[src/rtl/jtag_pkg.sv]
`default_nettype none
// ============================================================================
// Module      : jtag_pkg
// Description : TAP state encoding, instruction opcodes and default IDCODE
//               shared by the TAP controller and the data register bank.
// Revision    : 1.0 - initial release
// ============================================================================
package jtag_pkg;

    typedef enum logic [3:0] {
        RESET      = 4'd0,
        RUN_IDLE   = 4'd1,
        SELECT_DR  = 4'd2,
        CAPTURE_DR = 4'd3,
        SHIFT_DR   = 4'd4,
        EXIT1_DR   = 4'd5,
        PAUSE_DR   = 4'd6,
        EXIT2_DR   = 4'd7,
        UPDATE_DR  = 4'd8,
        SELECT_IR  = 4'd9,
        CAPTURE_IR = 4'd10,
        SHIFT_IR   = 4'd11,
        EXIT1_IR   = 4'd12,
        PAUSE_IR   = 4'd13,
        EXIT2_IR   = 4'd14,
        UPDATE_IR  = 4'd15
    } tap_state_t;

    localparam logic [3:0]  c_op_extest         = 4'h0;
    localparam logic [3:0]  c_op_idcode         = 4'h1;
    localparam logic [3:0]  c_op_sample_preload = 4'h2;
    localparam logic [3:0]  c_op_bypass         = 4'hF;

    localparam logic [31:0] c_idcode_default    = 32'h149511C3;

endpackage
`default_nettype wire

[src/rtl/jtag_bsr.sv]
`default_nettype none
// ============================================================================
// Module      : jtag_bsr
// Description : Boundary-scan register with shift stage and update stage.
// Revision    : 1.0 - initial release
// ============================================================================
module jtag_bsr #(
    parameter int BOUNDARY_LEN = 128
) (
    input  logic                    TCK,
    input  logic                    TRST_n,
    input  logic                    capture,
    input  logic                    shift,
    input  logic                    update,
    input  logic                    TDI,
    input  logic [BOUNDARY_LEN-1:0] pin_in,
    output logic                    sr0,
    output logic [BOUNDARY_LEN-1:0] update_q
);

    logic [BOUNDARY_LEN-1:0] r_shift_q;
    logic [BOUNDARY_LEN-1:0] r_update_q;

    always_ff @(posedge TCK) begin
        if (!TRST_n) begin
            r_shift_q  <= '0;
            r_update_q <= '0;
        end else begin
            if (capture)
                r_shift_q <= pin_in;
            else if (shift)
                r_shift_q <= {TDI, r_shift_q[BOUNDARY_LEN-1:1]};
            if (update)
                r_update_q <= r_shift_q;
        end
    end

    assign sr0      = r_shift_q[0];
    assign update_q = r_update_q;

endmodule
`default_nettype wire

[src/rtl/jtag_dr_bank.sv]
`default_nettype none
// ============================================================================
// Module      : jtag_dr_bank
// Description : Instruction latch, BYPASS/IDCODE/BSR data registers and the
//               DR serial output, sitting downstream of the TAP controller.
// Revision    : 1.0 - initial release
// ============================================================================
module jtag_dr_bank
    import jtag_pkg::*;
#(
    parameter int          IR_LEN       = 4,
    parameter int          BOUNDARY_LEN = 128,
    parameter logic [31:0] IDCODE_VALUE = c_idcode_default
) (
    input  logic                    TCK,
    input  logic                    TRST_n,
    input  tap_state_t              tap_state,
    input  logic [IR_LEN-1:0]       ir_shift,
    input  logic                    TDI,
    input  logic [BOUNDARY_LEN-1:0] pin_in,
    input  logic [BOUNDARY_LEN-1:0] core_out,
    output logic [BOUNDARY_LEN-1:0] pin_out,
    output logic                    dr_tdo,
    output logic                    dr_tdo_en,
    output logic [IR_LEN-1:0]       active_ir,
    output logic                    extest_active
);

    logic [IR_LEN-1:0]       r_active_ir;
    logic                    r_bypass;
    logic [31:0]             r_idcode_sr;
    logic                    r_dr_tdo;
    logic                    r_dr_tdo_en;

    logic                    w_capture;
    logic                    w_shift;
    logic                    w_update;
    logic                    w_sel_bsr;
    logic                    w_sel_idcode;
    logic                    w_sel_bypass;
    logic                    w_extest;
    logic                    w_bsr_sr0;
    logic                    w_sel_bit;
    logic [BOUNDARY_LEN-1:0] w_bsr_update;

    assign w_capture = (tap_state == CAPTURE_DR);
    assign w_shift   = (tap_state == SHIFT_DR);
    assign w_update  = (tap_state == UPDATE_DR);

    // Unknown opcodes fall through to BYPASS.
    assign w_extest     = (r_active_ir == IR_LEN'(c_op_extest));
    assign w_sel_bsr    = w_extest || (r_active_ir == IR_LEN'(c_op_sample_preload));
    assign w_sel_idcode = (r_active_ir == IR_LEN'(c_op_idcode));
    assign w_sel_bypass = !w_sel_bsr && !w_sel_idcode;

    always_ff @(posedge TCK) begin
        if (!TRST_n || tap_state == RESET)
            r_active_ir <= IR_LEN'(c_op_idcode);
        else if (tap_state == UPDATE_IR)
            r_active_ir <= ir_shift;
    end

    always_ff @(posedge TCK) begin
        if (!TRST_n) begin
            r_bypass    <= 1'b0;
            r_idcode_sr <= IDCODE_VALUE;
        end else begin
            if (w_sel_bypass && w_capture)
                r_bypass <= 1'b0;
            else if (w_sel_bypass && w_shift)
                r_bypass <= TDI;
            if (w_sel_idcode && w_capture)
                r_idcode_sr <= IDCODE_VALUE;
            else if (w_sel_idcode && w_shift)
                r_idcode_sr <= {TDI, r_idcode_sr[31:1]};
        end
    end

    jtag_bsr #(
        .BOUNDARY_LEN (BOUNDARY_LEN)
    ) u_bsr (
        .TCK      (TCK),
        .TRST_n   (TRST_n),
        .capture  (w_sel_bsr && w_capture),
        .shift    (w_sel_bsr && w_shift),
        .update   (w_sel_bsr && w_update),
        .TDI      (TDI),
        .pin_in   (pin_in),
        .sr0      (w_bsr_sr0),
        .update_q (w_bsr_update)
    );

    always_comb begin
        w_sel_bit = r_bypass;
        if (w_sel_bsr)
            w_sel_bit = w_bsr_sr0;
        else if (w_sel_idcode)
            w_sel_bit = r_idcode_sr[0];
    end

    always_ff @(posedge TCK) begin
        if (!TRST_n || !w_shift) begin
            r_dr_tdo    <= 1'b0;
            r_dr_tdo_en <= 1'b0;
        end else begin
            r_dr_tdo    <= w_sel_bit;
            r_dr_tdo_en <= 1'b1;
        end
    end

    assign pin_out       = w_extest ? w_bsr_update : core_out;
    assign dr_tdo        = r_dr_tdo;
    assign dr_tdo_en     = r_dr_tdo_en;
    assign active_ir     = r_active_ir;
    assign extest_active = w_extest;

endmodule
`default_nettype wire

[config.mk]
export PLATFORM = asap7
export DESIGN_NAME = jtag_dr_bank
export DESIGN_NICKNAME = d
export VERILOG_FILES = /design/src/rtl/jtag_pkg.sv /design/src/rtl/jtag_bsr.sv /design/src/rtl/jtag_dr_bank.sv
export SDC_FILE = /design/constraint.sdc
export NUM_CORES = 1
export LEC_CHECK = 0
export BUFFER_PORTS_ARGS = -buffer_cell BUFx2_ASAP7_75t_R
export CAP_MARGIN = 30
export CORE_MARGIN = 1.5
export CORE_UTILIZATION = 46
export CORNER = TC
export DETAILED_ROUTE_END_ITERATION = 7
export MAX_ROUTING_LAYER = M5
export PLACE_DENSITY = 0.78
export REMOVE_ABC_BUFFERS = 1
export SLEW_MARGIN = 5
export SYNTH_ARGS = -nofsm -noshare
export SYNTH_HDL_FRONTEND = slang
export SYNTH_HIERARCHICAL = 1
export SYNTH_MINIMUM_KEEP_SIZE = 0
export SYNTH_SLANG_ARGS = --single-unit
[constraint.sdc]
# times in ps, capacitances in fF
create_clock -name TCK -period 441 [get_ports TCK]
set_clock_uncertainty 20 [all_clocks]
set_input_delay 88.2 -clock TCK [delete_from_list [all_inputs] [get_ports TCK]]
set_output_delay 88.2 -clock TCK [all_outputs]
set_load 2 [all_outputs]
[asap7_excerpts/config.mk]
# Some lines of asap7/config.mk
# A value set with ?= is a default, which the design's own settings replace.
export DONT_USE_CELLS          = *x1p*_ASAP7* *xp*_ASAP7*
export DONT_USE_CELLS          += SDF* ICG*
export IO_PLACER_H             ?= M4
export IO_PLACER_V             ?= M5
export MIN_ROUTING_LAYER       ?= M2
export MIN_CLK_ROUTING_LAYER   ?= M4
export MAX_ROUTING_LAYER       ?= M7
[asap7_excerpts/tech.lef]
# Some lines of asap7/lef/asap7_tech_1x_201209.lef
LAYER M2
  TYPE ROUTING ;
  DIRECTION HORIZONTAL ;
  WIDTH 0.018 ;
  PITCH 0.045 0.036 ;
END M2
LAYER M3
  TYPE ROUTING ;
  DIRECTION VERTICAL ;
  PITCH 0.036 ;
  WIDTH 0.018 ;
END M3
LAYER M4
  TYPE ROUTING ;
  DIRECTION HORIZONTAL ;
  PITCH 0.048 ;
  WIDTH 0.024 ;
END M4
LAYER M5
  TYPE ROUTING ;
  DIRECTION VERTICAL ;
  PITCH 0.048 ;
  WIDTH 0.024 ;
END M5
LAYER M6
  TYPE ROUTING ;
  DIRECTION HORIZONTAL ;
  PITCH 0.064 ;
  WIDTH 0.032 ;
END M6
LAYER M7
  TYPE ROUTING ;
  DIRECTION VERTICAL ;
  PITCH 0.064 ;
  WIDTH 0.032 ;
  TYPE ROUTING ;
  DIRECTION VERTICAL ;
END M7
# Some lines of asap7/lef/asap7sc7p5t_28_R_1x_220121a.lef
SITE asap7sc7p5t
  CLASS CORE ;
  SIZE 0.054 BY 0.270 ;
END asap7sc7p5t
[asap7_excerpts/setRC.tcl]
# Some lines of asap7/setRC.tcl
# kohm/um and fF/um, for estimates until the routed wires are extracted.
set_layer_rc -layer M2 -resistance 4.62311E-02 -capacitance 1.84542E-01
set_layer_rc -layer M3 -resistance 3.63251E-02 -capacitance 1.53955E-01
set_layer_rc -layer M4 -resistance 2.03083E-02 -capacitance 1.89434E-01
set_layer_rc -layer M5 -resistance 1.93005E-02 -capacitance 1.71593E-01
set_layer_rc -layer M6 -resistance 1.18619E-02 -capacitance 1.76146E-01
set_layer_rc -layer M7 -resistance 1.25311E-02 -capacitance 1.47030E-01
set_wire_rc -signal -resistance 3.23151E-02 -capacitance 1.73323E-01
set_wire_rc -clock -resistance 5.13971E-02 -capacitance 1.44549E-01
[asap7_excerpts/cells.lib]
/* An excerpt, not the whole library; the values are those that the flow read. Cells: for some kinds
   of gate, the type with the most instances after synthesis (run 1). It also covers part of the
   worst setup path after layout (run 1). Delay tables are given for some arcs of that path, cut to
   the rows and columns near its slews and loads. Where several tables fit an arc's edges, the
   slowest sets its delay; tables that set no delay on this path are left out. Units and nominal
   conditions, the same in each file, are given once. Everything else is left out. */
/* asap7/lib/NLDM/asap7sc7p5t_AO_RVT_TT_nldm_211120.lib.gz */
library (asap7sc7p5t_AO_RVT_TT_nldm_211120) {
  delay_model : table_lookup;
  capacitive_load_unit (1,ff);
  leakage_power_unit : "1pW";
  time_unit : "1ps";
  voltage_unit : "1V";
  input_threshold_pct_fall : 50;
  input_threshold_pct_rise : 50;
  nom_temperature : 25;
  nom_voltage : 0.7;
  output_threshold_pct_fall : 50;
  output_threshold_pct_rise : 50;
  slew_lower_threshold_pct_fall : 10;
  slew_lower_threshold_pct_rise : 10;
  slew_upper_threshold_pct_fall : 90;
  slew_upper_threshold_pct_rise : 90;
  operating_conditions (PVT_0P7V_25C) {
    process : 1;
    temperature : 25;
    voltage : 0.7;
  }
  lu_table_template (delay_template_7x7_x1) {
    variable_1 : input_net_transition;
    variable_2 : total_output_net_capacitance;
  }
  cell (AO21x1_ASAP7_75t_R) {
    area : 0.08748;
    leakage_power () {
      value : 121.333;
    }
    pin (Y) {
      direction : output;
      function : "(A1 * A2) + (B)";
      timing () {
        related_pin : "B";
        timing_sense : positive_unate;
        timing_type : combinational;
        when : "(!A1 * A2)";
        cell_fall (delay_template_7x7_x1) {
          index_1 ("5, 10");
          index_2 ("1.44, 2.88");
          values ( \
            "23.8612, 29.1279", \
            "25.1099, 30.3734" \
          );
        }
      }
    }
    pin (A1) {
      direction : input;
      capacitance : 0.556025;
    }
    pin (A2) {
      direction : input;
      capacitance : 0.57002;
    }
    pin (B) {
      direction : input;
      capacitance : 0.570737;
    }
  }
}
/* asap7/lib/NLDM/asap7sc7p5t_INVBUF_RVT_TT_nldm_220122.lib.gz */
library (asap7sc7p5t_INVBUF_RVT_TT_nldm_211120) {
  lu_table_template (delay_template_7x7_x1) {
    variable_1 : input_net_transition;
    variable_2 : total_output_net_capacitance;
  }
  cell (BUFx2_ASAP7_75t_R) {
    area : 0.0729;
    pin (Y) {
      direction : output;
      function : "A";
      timing () {
        related_pin : "A";
        timing_sense : positive_unate;
        timing_type : combinational;
        cell_fall (delay_template_7x7_x1) {
          index_1 ("10, 20");
          index_2 ("1.44, 2.88");
          values ( \
            "20.1543, 23.2247", \
            "23.8343, 26.8191" \
          );
        }
      }
    }
    pin (A) {
      direction : input;
      capacitance : 0.534279;
    }
  }
  cell (BUFx6f_ASAP7_75t_R) {
    area : 0.1458;
    pin (Y) {
      direction : output;
      function : "A";
      timing () {
        related_pin : "A";
        timing_sense : positive_unate;
        timing_type : combinational;
        cell_fall (delay_template_7x7_x1) {
          index_1 ("40, 80, 160");
          index_2 ("5.76, 11.52, 23.04");
          values ( \
            "29.6023, 33.501, 40.2615", \
            "38.1133, 42.1747, 49.1103", \
            "49.6562, 54.0969, 61.3466" \
          );
        }
      }
    }
    pin (A) {
      direction : input;
      capacitance : 1.20287;
    }
  }
  cell (BUFx8_ASAP7_75t_R) {
    area : 0.17496;
    pin (Y) {
      direction : output;
      function : "A";
      timing () {
        related_pin : "A";
        timing_sense : positive_unate;
        timing_type : combinational;
        cell_fall (delay_template_7x7_x1) {
          index_1 ("5, 10, 20");
          index_2 ("23.04, 46.08");
          values ( \
            "34.4678, 44.8064", \
            "36.2014, 46.5446", \
            "39.9925, 50.3351" \
          );
        }
      }
    }
    pin (A) {
      direction : input;
      capacitance : 0.852045;
    }
  }
  cell (INVx1_ASAP7_75t_R) {
    area : 0.04374;
    leakage_power () {
      value : 51.1588;
    }
    pin (Y) {
      direction : output;
      function : "!A";
    }
    pin (A) {
      direction : input;
      capacitance : 0.619928;
    }
  }
}
/* asap7/lib/NLDM/asap7sc7p5t_SEQ_RVT_TT_nldm_220123.lib */
library (asap7sc7p5t_SEQ_RVT_TT_nldm_220123) {
  lu_table_template (delay_template_7x7) {
    variable_1 : input_net_transition;
    variable_2 : total_output_net_capacitance;
  }
  cell (DFFHQNx1_ASAP7_75t_R) {
    area : 0.2916;
    leakage_power () {
      value : 229.737;
    }
    pin (QN) {
      direction : output;
      function : "IQN";
    }
    pin (CLK) {
      direction : input;
      capacitance : 0.474736;
    }
    pin (D) {
      direction : input;
      capacitance : 0.558822;
    }
    ff (IQN,IQNN) {
      clocked_on : "CLK";
      next_state : "!D";
    }
  }
  cell (DFFHQNx3_ASAP7_75t_R) {
    area : 0.32076;
    pin (QN) {
      direction : output;
      function : "IQN";
      timing () {
        related_pin : "CLK";
        timing_sense : non_unate;
        timing_type : rising_edge;
        cell_fall (delay_template_7x7) {
          index_1 ("10, 20");
          index_2 ("5.76, 11.52");
          values ( \
            "80.1993, 92.085", \
            "83.527, 95.4134" \
          );
        }
      }
    }
    pin (CLK) {
      direction : input;
      capacitance : 0.475262;
    }
    pin (D) {
      direction : input;
      capacitance : 0.55868;
    }
    ff (IQN,IQNN) {
      clocked_on : "CLK";
      next_state : "!D";
    }
  }
}
/* asap7/lib/NLDM/asap7sc7p5t_SIMPLE_RVT_TT_nldm_211120.lib.gz */
library (asap7sc7p5t_SIMPLE_RVT_TT_nldm_211120) {
  lu_table_template (delay_template_7x7_x1) {
    variable_1 : input_net_transition;
    variable_2 : total_output_net_capacitance;
  }
  cell (AND3x1_ASAP7_75t_R) {
    area : 0.08748;
    pin (Y) {
      direction : output;
      function : "(A * B * C)";
      timing () {
        related_pin : "A";
        timing_sense : positive_unate;
        timing_type : combinational;
        cell_fall (delay_template_7x7_x1) {
          index_1 ("20, 40, 80, 160");
          index_2 ("0.72, 1.44, 2.88");
          values ( \
            "18.9512, 21.6271, 26.5199", \
            "23.537, 26.3348, 31.3535", \
            "29.7724, 32.7589, 37.8929", \
            "37.9195, 41.2183, 46.6015" \
          );
        }
      }
    }
    pin (A) {
      direction : input;
      capacitance : 0.589755;
    }
    pin (B) {
      direction : input;
      capacitance : 0.553015;
    }
    pin (C) {
      direction : input;
      capacitance : 0.55229;
    }
  }
}
# After elaboration in Yosys (flattened, before gate mapping)
# Index checks and enable logic that the tools add are counted.
totals:
  register_bits: 295
  input_bits: 267
  wordCells: 40
classes:
  muxes: 6
  reduce_logical: 20
  n_bitwise: 1
  eq_ne: 6
op_table:
  columns: ["operator", "count"]
  rows:
  - ["$mux 128", 3]
  - ["$eq 4x2->1 const B", 2]
  - ["$eq 4x4->1 const B", 2]
  - ["$logic_and 1x1->1", 8]
  - ["$logic_not 4->1", 2]
  - ["$eq 4x1->1 const B", 1]
  - ["$eq 4x3->1 const B", 1]
  - ["$logic_not 1->1", 4]
  - ["$reduce_or 2->1", 2]
  - ["$logic_or 1x1->1", 3]
  - ["$mux 1", 3]
  - ["$reduce_bool 2->1", 1]
  - ["$not 1->1", 1]

# Logic depth before layout (Yosys ltp)
# Gate-level depths: netlist (run 1).
logic_depth:
  depth_word: 6
  ltp_mapped: 10

# By module
# Netlist (run 1), hierarchy kept.
modules_own_cells:
  columns: ["module", "instances", "seq_area_each_um2", "cells_per_inst", "area_each_um2"]
  rows:
  - ["jtag_bsr", 1, 74.650, 1332, 167.408]
  - ["jtag_dr_bank", 1, 11.372, 483, 49.630]

# Worst setup path before layout (run 1)
# OpenSTA, ideal clock, no wires.
synth_path:
  path_kind: "reg2reg"
  from: "reg r_active_ir[0], in the netlist active_ir[0]"
  to: "reg u_bsr.r_shift_q[100]"
  stages_incl_launch_ff: 10
  required_time_ps: 415.3
  period_less_slack_ps: 338.6
  arrival_ps: 312.9
  setup_ps: 5.7
  path_slack_ps: 102.4
  cell_sequence: "DFFHQNx1 > AND3x1 > BUFx2 > BUFx2 > AND4x1 > INVx1 > BUFx3 > BUFx2 > OA211x2 > OA21x2"
synth_between:
  elab_chain_cells: 4
  elab_cells_between_ends: 7
  cone_classes: "1 x eq/ne; 1 x mux; 5 x reduce/logical"
synth_rtl:
  columns: ["element", "line", "source"]
  rows:
  - ["from (decl)", "jtag_dr_bank.sv:29", "logic [IR_LEN-1:0] r_active_ir;"]
  - ["from (signal assigned)", "jtag_dr_bank.sv:58", "r_active_ir <= IR_LEN'(c_op_idcode);"]
  - ["from (signal assigned)", "jtag_dr_bank.sv:60", "r_active_ir <= ir_shift;"]
  - ["$eq 4x2->1 or $logic_not 4->1 (tied branches)", "jtag_dr_bank.sv:52, jtag_dr_bank.sv:51", null]
  - ["$logic_or 1x1->1 *", "jtag_dr_bank.sv:52", "assign w_sel_bsr = w_extest || (r_active_ir == IR_LEN'(c_op_sample_preload));"]
  - ["$logic_and 1x1->1, on equally long branches", "jtag_dr_bank.sv:84, jtag_dr_bank.sv:85", null]
  - ["$mux 128 or $reduce_bool 2->1 (tied branches)", null, null]
  - ["to (signal assigned)", "jtag_bsr.sv:30", "r_shift_q <= pin_in;"]
  - ["to (signal assigned)", "jtag_bsr.sv:32", "r_shift_q <= {TDI, r_shift_q[BOUNDARY_LEN-1:1]};"]
  - ["to (decl)", "jtag_bsr.sv:21", "logic [BOUNDARY_LEN-1:0] r_shift_q;"]
# Every way passes the cells marked *; elsewhere a longest branch is shown, timed or not.
# A chain may end at the register's enable or synchronous reset.

# Worst setup path in the final report (run 1)
layout_path:
  from: "reg r_active_ir[1], in the netlist active_ir[1]"
  to: "out pin_out[89]"
layout_between:
  elab_chain_cells: 2
layout_rtl:
  columns: ["element", "line", "source"]
  rows:
  - ["$logic_not 4->1", "jtag_dr_bank.sv:51", "assign w_extest = (r_active_ir == IR_LEN'(c_op_extest));"]
  - ["$mux 128", "jtag_dr_bank.sv:111", "assign pin_out = w_extest ? w_bsr_update : core_out;"]
  - ["to (decl)", "jtag_dr_bank.sv:22", "output logic [BOUNDARY_LEN-1:0] pin_out,"]
# No other way between the ends.

# Use of the excerpt's cells after synthesis (run 1)
synth_cells_by_type:
  columns: ["cell", "count", "total_area_um2"]
  rows:
  - ["DFFHQNx1", 295, 86.022]
  - ["AO21x1", 260, 22.745]
  - ["INVx1", 227, 9.929]
  - ["AND3x1", 193, 16.884]
  - ["BUFx2", 124, 9.040]
  - ["BUFx6f", 9, 1.312]
  - ["types not in the excerpt (18)", 707, 71.107]
  - ["total", 1815, 217.038]

# Cell delays on the worst setup path of the routed design (run 1)
# With extracted wires. A load is pins plus wire; the timer also models wire resistance, so a delay can differ from the table's value at that load.
layout_path_start:
  path_kind: "reg2out"
  launch_clk_at_ps: 85.5
layout_arcs:
  columns: ["cell", "pins", "edge_in_out", "input_wire_delay_ps", "input_transition_ps", "load_cap_fF", "arc_delay_ps"]
  rows:
  - ["DFFHQNx3", "CLK -> QN", "rise -> fall", 0.0, 18.8, 7.55, 86.5]
  - ["BUFx6f", "A -> Y", "fall -> fall", 0.8, 45.5, 7.18, 31.0]
  - ["BUFx8", "A -> Y", "fall -> fall", 2.5, 16.8, 23.83, 35.8]
  - ["AND3x1", "A -> Y", "fall -> fall", 8.2, 40.2, 0.62, 23.2]
  - ["AO21x1", "B -> Y", "fall -> fall", 0.0, 8.4, 1.60, 25.2]
  - ["BUFx2", "A -> Y", "fall -> fall", 0.4, 16.7, 2.29, 24.3]
layout_capture:
  arrival_ps: 323.4
  required_time_ps: 332.8
  path_slack_ps: 9.4

==> results of run 1 <==
-- metal layers --
layer  track usage [%]  share of wire, %  up-vias
M7                   -                 0        -
M6                   -                 0        0
M5                3.75               6.3        0
M4                2.40               9.8      284
M3                18.3                45     1187
M2                22.1                39     8790
M1                   -                 -     6683
-- cell families after synthesis --
kind of cell | after synthesis | synth area share, %
AO/OA/AOI/OAI | 557 | 26.1
buffers and inverters | 399 | 11.4
flip-flops | 295 | 39.6
AND/OR/NAND/NOR | 564 | 22.8
-- timing repair --
item	CTS	global route
setup buffers	3	8
gates resized for setup	9	12
cloned	0	4
pin swaps	2	9
hold buffers	0	0
setup endpoints to repair	108	94
-- flip-flops by register name (all words and copies together), names as in the netlist --
signal,cells
u_bsr/r_shift_q,128
u_bsr/update_q,128
r_idcode_sr,32
active_ir,4
dr_tdo,1
dr_tdo_en,1
r_bypass,1
-- final cells by class --
class | instances | area [µm²] | share of cell area, %
clock buffer | 28 | 6.78 | 2.70
inverter | 228 | 10.0 | 3.99
multi-input combinational | 1121 | 106 | 42.4
sequential | 295 | 86.1 | 34.3
tap | 160 | 4.67 | 1.86
timing repair buffer | 451 | 36.9 | 14.7
-- per-stage QoR --
step | power, mW | cells | instance area (µm²) | setup slack [ps] | TNS [ps]
5_1_grt | 1.56 | 2283 | 251 | 0.802 | 0
3_5_place_dp | 0.970 | 2240 | 241 | 47.3 | 0
3_3_place_gp | 0.969 | 2240 | 241 | 56.6 | 0
6_report | 1.53 | 2283 | 251 | 9.36 | 0
2_1_floorplan | 0.887 | 1644 | 202 | -988 | -308265
4_1_cts | 1.54 | 2271 | 249 | 1.35 | 0
-- path summary, 6_finish.rpt --
check | to | startpoint
hold / removal | active_ir[1]$_SDFFE_PP0P_ | ir_shift[1]
setup / recovery | pin_out[89] | active_ir[1]$_SDFFE_PP0P_
setup reg to reg | u_bsr/r_shift_q[41]$_SDFFE_PN0P_ | active_ir[3]$_SDFFE_PP0P_
hold reg to reg | r_idcode_sr[5]$_SDFFE_PP0P_ | r_idcode_sr[6]$_SDFFE_PP1P_
-- critical path, cell delays in order, from the launching register on --
cell and delay (ps):
DFFHQNx3 86, BUFx6f 31, BUFx8 36, AND3x1 23, AO21x1 25, BUFx2 24
-- synthesized netlist by cell type (all sizes together) --
cell type / instances
DFFHQN: 295
AO21: 260
INV: 228
NAND2: 208
OA211: 194
AND3: 193
BUF: 171
NOR2: 76
AND2: 75
OA21: 71
AO32: 21
OA33: 9
AND4: 4
OR3: 4
OR4: 3
AOI211: 1
AOI21: 1
OR2: 1
-- where the power goes --
| group | switching, mW | internal, mW |
|---|---|---|
| Sequential | 0.00203 | 0.799 |
| Combinational | 0.0696 | 0.0749 |
| Clock | 0.272 | 0.317 |
==> impl_metrics.tcl, run 1 <==
set metrics [dict create \
    outcome "finished, final reports clean" \
    initial_core_util_pct 46.3 \
    drv_cap 0 \
    gp_congestion 0.609 \
    p_per_area_nw_per_um2 6120 \
    most-common-layout-cells "400 x BUFx2, 294 x DFFHQNx1, 260 x AO21x1" \
    fillers 2348 \
    viasPerCell 7.42 \
    slew_viol_final 0 \
    drt_iter0_markers 523 \
    cts_sinks 295 \
    cellLeakagePower_nw 267 \
    rows 80 \
    dieArea_um2 611 \
    route.antenna.remaining_nets 0 \
    die_w_um 24.7 \
    cts_tree "built" \
    hold_viol_final 0 \
    finalCriticalPeriod_ps 432 \
    drive_above_1_share_pct 39.3 \
    hold_path_depth 2 \
    grt_max_degree 129 \
    numCtsBuffers 17 \
    vias 16900 \
    cp-start-kind "flop" \
    whs_ps 11.5 \
    wl_per_cell_um 2.29 \
    critPathKind "flop to primary output" \
    synthCells 1815 \
    synth_cell_types 24 \
    grt_first_pass_wirelength_mm 7.78 \
    die_height_um 24.7 \
    synth_top_area_share_pct 39.6 \
    wl_mm 5.24 \
    slew_headroom_pct 18.0 \
    worstPathMaxFanout 30 \
    arrival_ps 323 \
    ir_worst_vdd_v 0.00508 \
    avgSynthCellArea_um2 0.120 \
    rsz0062_at_grt "false" \
    syn_area_um2 217 \
    clk_pin_slew_ps 19 \
    worst_pin_slew_ps 262 \
    seq_area_frac_synth_pct 39.6 \
    endpoint_kind "primary output" \
    post-route-drc-count 0 \
    clk_path_buf_depth 3 \
    grt_usage_pct 12.3 \
    grt_overflow_total 0 \
    post-route-util_pct 53.5 \
    hold_path.class "input pin to flop" \
    mostFrequentLayoutCell "BUFx2" \
    max_freq_mhz 2320 \
    synth-warning-count 33 \
    wl_m2_mm 2.02 \
    setup_viol 0 \
    dr.pass1.iters 6 \
    m4WireLength_um 512 \
    finalCritPeriodShare_pct 97.9 \
    synth.area.top_cells "DFFHQNx1 40%, AO21x1 10%, OA211x2 10%" \
    yosysTopAreaCell "DFFHQNx1" \
    core-area_um2 469 \
    syn_to_final_growth_pct 15.5 \
    grt_pass1_vias 15400 \
    clock_latency_ps 86 \
    reg2reg_slack_ps 23 \
    synth-seq-cells 295 \
    cts_root_buf "BUFx8" \
    antenna_cells 0 \
    hpwl_mm 3.59 \
    io_pins 402 \
    r2r_cells 7 \
    wl_m3_mm 2.37 \
    numPortBuffers 401 \
    h-tree-depth 1 \
    finalNetCount 2381 \
    crit_required_ps 333 \
]
(Power assumes the default switching activity.)
==> run 2, diff against run 1 <==
--- a/config.mk
+++ b/config.mk
@@ -17,6 +17,4 @@
 export SLEW_MARGIN = 5
 export SYNTH_ARGS = -nofsm -noshare
 export SYNTH_HDL_FRONTEND = slang
-export SYNTH_HIERARCHICAL = 1
-export SYNTH_MINIMUM_KEEP_SIZE = 0
 export SYNTH_SLANG_ARGS = --single-unit
==> run 2 against run 1 <==
Effect of this change: the run now ends with negative setup slack unresolved; die area shrank 1.8%; non-clock buffer count rose by 20; clock-buffer cell count is 2 lower; final cell count is 13% lower; combinational power is 30% higher; fmax fell by 3.6%; sequential power increased by 0.5%; global-route usage up 0.16 points; wire length shrank 1.6%; core utilization is 0.93 points higher; highest routed layer unchanged.
==> impl_metrics.tcl, run 2 <==
set metrics [dict create \
    outcome "finished, violations left" \
    violations "negative setup slack" \
    m4_usage_pct 2.48 \
    numPortBuffers 401 \
    setup_viol 10 \
    h-tree-depth 1 \
    drive_above_1_share_pct 37.8 \
    synth-main-ff-cell "DFFHQNx1" \
    clock_latency_ps 86 \
    p_per_area_nw_per_um2 6220 \
    rsz0062_at_grt "true" \
    min_from "pin_in[74]" \
    crit_chain "AND3x4 -> NAND2x2 -> BUFx12f -> BUFx12f -> NOR2x1 -> AO21x1 -> BUFx2" \
    grt_max_degree 129 \
    whs_endpoint "u_bsr.r_shift_q[74]$_SDFFE_PN0P_" \
    layout_setup_ws_ps -6.83 \
    reg2reg_slack_ps 98 \
    hold_viol_final 0 \
    synth_top_area_share_pct 40.5 \
    avgSynthCellArea_um2 0.143 \
    cts_tree "built" \
    die_height_um 24.5 \
    cts_hold_buf 0 \
    route.antenna.remaining_nets 0 \
    drv_cap 0 \
    most-common-layout-cells "404 x BUFx2, 294 x DFFHQNx1, 179 x NAND2x1" \
    worst_pin_slew_ps 278 \
    grt_most_used_layer "M2" \
    r2r_cells 7 \
    clk_path_buf_depth 3 \
    slowest_delay_ps 56 \
    crit_required_ps 333 \
    path_common_cell "BUFx12f" \
    grt_pass1_vias 14200 \
    slew_headroom_pct 13.0 \
    ys_async_sr_fraction_pct 0 \
    viasPerCell 7.79 \
    post-route-util_pct 54.4 \
    synthCells 1486 \
    syn_area_um2 213 \
    yosysTopAreaCell "DFFHQNx1" \
    r2r_end "u_bsr.update_q[40]$_SDFFE_PN0P_" \
    critPathKind "flop to primary output" \
    syn_to_final_growth_pct 17.1 \
    slew_viol_final 0 \
    seq_area_frac_synth_pct 40.5 \
    hold_path.class "input pin to flop" \
    place_ws_ps 43.9 \
    cp-start-kind "flop" \
    numCtsBuffers 17 \
    vias 15500 \
    io_pins 402 \
    wl_per_cell_um 2.59 \
    regToRegStartpoint "active_ir[2]$_SDFFE_PP0P_" \
    worstPathMaxFanout 30 \
    m2_usage_pct 23.7 \
    rows 79 \
    gp_congestion 0.576 \
    initial_core_util_pct 46.5 \
    cts_root_buf "BUFx8" \
    mostFrequentLayoutCell "BUFx2" \
    arrival_ps 340 \
    finalCriticalPeriod_ps 448 \
    crit_family "buffers and inverters" \
    synth_cell_types 27 \
    wl_mm 5.15 \
    dieArea_um2 600 \
    finalNetCount 2090 \
    max_freq_mhz 2230 \
    dr.pass1.iters 4 \
    die_w_um 24.5 \
    core-area_um2 457 \
    clk_pin_slew_ps 22 \
    cp_slowest_cell "DFFHQNx1" \
    grt_overflow_total 0 \
    synth-seq-cells 295 \
    finalCritPeriodShare_pct 102 \
    cp_num_buf_inv 3 \
    cellLeakagePower_nw 223 \
    m3_usage_pct 17.7 \
    synth-warning-count 1 \
    post-route-drc-count 0 \
    synth_common_cells "295 x DFFHQNx1, 180 x NAND2x1, 152 x OA211x2" \
    grt_first_pass_wirelength_mm 7.61 \
    drt_iter0_markers 468 \
    endpoint_kind "primary output" \
    antenna_cells 0 \
    synth.most_common_cell "DFFHQNx1" \
    cts_sinks 295 \
    hpwl_mm 3.66 \
    hold_path_depth 3 \
    synth.area.top_cells "DFFHQNx1 40%, AOI221x1 12%, OAI22x1 8.9%" \
    whs_ps 9.61 \
    grt_usage_pct 12.5 \
    ir_worst_vdd_v 0.00423 \
]
## run 2: cell count changes after synthesis, sizes merged, moves of 4 or more
cell,before,now
INV,228,152
AO21,260,142
OAI22,0,129
AND2,75,3
OA21,71,4
OA33,9,0
BUF,171,153
AOI221,0,128
AO32,21,0
OA211,194,152
OR2,1,5
NOR2,76,128
NAND2,208,180
AND3,193,2
## run 2: cell families (layout without fill, tap and decap cells)
logic type / Yosys count / count (layout) / synth area share, %
buffers and inverters: 305 / 651 / 10.1
AOI/OAI and AO/OA: 558 / 558 / 35.8
DFF: 295 / 295 / 40.5
and+or+nand+nor: 328 / 328 / 13.7
## run 2: repair_timing
item / CTS / global route
setup endpoints to repair: 128 / 128
gates resized for setup: 11 / 34
cloned: 0 / 6
endpoints found under the hold margin: 0 / 0
setup buffers: 1 / 6
pin swaps: 0 / 2
## run 2: routing by layer
metal  up-vias  wire length (µm)
M1        5950                 -
M2        8359              2010
M3         969              2250
M4         233               555
M5           0               335
M6           0                 0
M7           -                 0
## run 2: how the worst max path moves through the flow
stage                              start                                 to  slack [ps]  depth (start not counted)
2_1_floorplan               tap_state[2]  u_bsr.r_shift_q[126]$_SDFFE_PN0P_        -839                          4
5_1_grt        active_ir[3]$_SDFFE_PP0P_                       pin_out[105]         -22                          7
3_5_place_dp   active_ir[3]$_SDFFE_PP0P_                        pin_out[41]          44                          7
4_1_cts        active_ir[0]$_SDFFE_PP1P_                        pin_out[13]          -5                          7
3_3_place_gp   active_ir[3]$_SDFFE_PP0P_                        pin_out[88]          49                          7
6_report       active_ir[3]$_SDFFE_PP0P_                       pin_out[106]          -7                          7
## run 2: per-stage QoR
step           power (mW)  cell area, µm²  setup TNS (ps)  cells
2_1_floorplan       0.952             198         -287167   1333
3_3_place_gp         1.02             238               0   1948
3_5_place_dp         1.02             238               0   1948
4_1_cts              1.55             245            -232   1977
5_1_grt              1.58             249            -633   1990
6_report             1.55             249           -41.9   1990
## run 2: area by class of cell
class | count | area (µm²)
Inverter | 152 | 6.72
Timing Repair Buffer | 471 | 38.9
Multi-Input combinational cell | 886 | 106
Sequential cell | 295 | 86.0
Fill cell | 2142 | 208
Tap cell | 158 | 4.61
Clock buffer | 26 | 6.02
Clock inverter | 2 | 0.394
## run 2: tightest hold or removal path, delay by kind of cell
kind            cells  cell delay [ps]
compound gates      2               26
buf+inv             1               16
## run 2: power breakdown
part	internal, mW	switching, mW
clock network	0.282	0.270
logic	0.0935	0.0957
registers	0.801	0.00390
==> run 3, diff against run 2 <==
--- a/config.mk
+++ b/config.mk
@@ -8,11 +8,11 @@
 export BUFFER_PORTS_ARGS = -buffer_cell BUFx2_ASAP7_75t_R
 export CAP_MARGIN = 30
 export CORE_MARGIN = 1.5
-export CORE_UTILIZATION = 46
+export CORE_UTILIZATION = 59
 export CORNER = TC
 export DETAILED_ROUTE_END_ITERATION = 7
 export MAX_ROUTING_LAYER = M5
-export PLACE_DENSITY = 0.78
+export PLACE_DENSITY = 0.94
 export REMOVE_ABC_BUFFERS = 1
 export SLEW_MARGIN = 5
 export SYNTH_ARGS = -nofsm -noshare
==> constraint.sdc (replaced) <==
# times in ps, capacitances in fF
create_clock -name TCK -period 570 [get_ports TCK]
set_clock_uncertainty 20 [all_clocks]
set_input_delay 114 -clock TCK [delete_from_list [all_inputs] [get_ports TCK]]
set_output_delay 114 -clock TCK [all_outputs]
set_load 2 [all_outputs]
==> run 3 against run 2 <==
Effect of this change: the flow finishes with violations (max-slew violations); sequential cell count stayed put; clock-buffer cell count grew 33; critical endpoint is now pin_out[58]; worst hold slack improved by 18 ps; largest power group unchanged; wire length decreased by 1.5%; critical path type unchanged; via count is 1.7% higher; critical path depth is 1 lower; register-to-register slack improved by 87 ps.
==> impl_metrics.tcl, run 3 (synthesis gave the netlist of run 2 again) <==
set metrics [dict create \
    outcome "finished, violations left" \
    violations "max-slew violations" \
    grt_usage_pct 15.7 \
    clkPwrFrac_pct 38.9 \
    syn_to_final_growth_pct 14.9 \
    mostFrequentLayoutCell "BUFx2" \
    clk_pin_slew_ps 17 \
    io_pins 402 \
    grt_first_pass_wirelength_mm 7.72 \
    final_cell_area_um2 244 \
    cts_setup_buffers 0 \
    internal-power_mw 0.963 \
    wl_mm 5.07 \
    numPortBuffers 401 \
    hpwl_mm 3.59 \
    worst_pin_slew_ps 343 \
    endpoint_kind "primary output" \
    cts_root_buf "BUFx4" \
    drive_above_1_share_pct 36.9 \
    worstPathMaxFanout 70 \
    gp_congestion 0.634 \
    setup_viol 0 \
    rsz0062_at_grt "false" \
    drv_cap 0 \
    whs_ps 27.7 \
    initial_core_util_pct 60.2 \
    dp.cells 1909 \
    finalCriticalPeriod_ps 559 \
    h-tree-depth 2 \
    die_w_um 22.0 \
    arrival_ps 425 \
    max_freq_mhz 1790 \
    grt_pass1_vias 14600 \
    die_height_um 22.0 \
    ir_worst_vdd_v 0.00192 \
    antenna_cells 0 \
    hold_path.class "input pin to flop" \
    grt_max_degree 113 \
    finalNetCount 2076 \
    clock_latency_ps 95 \
    wl_per_cell_um 2.57 \
    power.share.combinational_pct 11.3 \
    dieArea_um2 483 \
    grt_overflow_total 0 \
    post-route-drc-count 0 \
    switching_share_pct 23.2 \
    cts_sinks 295 \
    place_ws_ps 131 \
    cts_resized 0 \
    p_per_area_nw_per_um2 5140 \
    dr.pass1.iters 4 \
    clk_path_buf_depth 3 \
    power.switching_mw 0.292 \
    finalCritPeriodShare_pct 98.0 \
    cts_hold_buf 0 \
    rows 69 \
    vias 15800 \
    slew_headroom_pct -7.24 \
    critPathKind "flop to primary output" \
    core-area_um2 353 \
    sequentialPowerShare_pct 49.7 \
    hold_viol_final 0 \
    layout_setup_ws_ps 11.4 \
    cp-start-kind "flop" \
    viasPerCell 8.01 \
    crit_required_ps 436 \
    cts_tree "built" \
    route.antenna.remaining_nets 0 \
    placed_cell_area_um2 235 \
    slew_viol_final 16 \
    cellLeakagePower_nw 211 \
    most-common-layout-cells "411 x BUFx2, 295 x DFFHQNx1, 180 x NAND2x1" \
    numCtsBuffers 36 \
    fillers 1550 \
    finalNonFillerCells 1971 \
    drt_iter0_markers 380 \
]
## run 3: cell count changes in the layout (fill, tap and decap cells not counted), moves of 2 or more
| cell | previous run | this run |
|---|---|---|
| BUFx6f | 17 | 13 |
| BUFx3 | 40 | 22 |
| BUFx16f | 17 | 0 |
| INVx3 | 1 | 3 |
| BUFx4 | 0 | 5 |
| BUFx8 | 6 | 32 |
| BUFx4f | 3 | 8 |
| NOR2x2 | 14 | 0 |
| NOR2x1 | 114 | 128 |
| BUFx24 | 2 | 0 |
| BUFx12f | 3 | 0 |
| BUFx2 | 404 | 411 |
## run 3: power groups by stage
stage	sequential (mW)	combinational (mW)	clock, mW
6_report	0.625	0.142	0.489
3_3_place_gp	0.644	0.140	0
3_5_place_dp	0.644	0.141	0
5_1_grt	0.624	0.148	0.511
4_1_cts	0.625	0.142	0.490
2_1_floorplan	0.644	0.0928	0
## run 3: through the flow
stage | utilization (%) | TNS [ps] | total power [mW]
after CTS | 69.1 | 0 | 1.26
after global placement | 66.7 | 0 | 0.784
after global routing | 69.1 | 0 | 1.28
after detailed placement | 66.7 | 0 | 0.786
after floorplan | - | -247435 | 0.737
final | 69.1 | 0 | 1.26
## run 3: final cells by class
cell class	instances	area (µm²)	area share, %
clock inverter	3	0.219	0.0896
tap	138	4.02	1.65
sequential	295	86.0	35.2
inverter	152	6.72	2.75
timing repair buffer	438	33.6	13.8
multi-input combinational	886	105	43.0
clock buffer	59	8.46	3.46
## run 3: path summary, 6_finish.rpt
check	from	endpoint	slack, ps	cells past startpoint
setup / recovery	active_ir[0]$_SDFFE_PP1P_	pin_out[58]	11	6
hold / removal	pin_in[92]	u_bsr.r_shift_q[92]$_SDFFE_PN0P_	28	3
setup reg to reg	active_ir[2]$_SDFFE_PP0P_	u_bsr.update_q[48]$_SDFFE_PN0P_	185	5
hold reg to reg	u_bsr.r_shift_q[126]$_SDFFE_PN0P_	u_bsr.r_shift_q[126]$_SDFFE_PN0P_	38	1
## run 3: metal layers
metal | GRT usage [%] | routed length (µm)
M2 | 27.1 | 1750
M3 | 23.4 | 2320
M4 | 3.60 | 624
M5 | 5.03 | 379
M6 | - | 0
M7 | - | 0
## run 3: worst max-delay path, cell delays in order (launching register included)
cell	delay (ps)
DFFHQNx1	71
AND3x1	40
NAND2x1	31
BUFx6f	33
NOR2x1	38
AO21x1	30
BUFx2	23
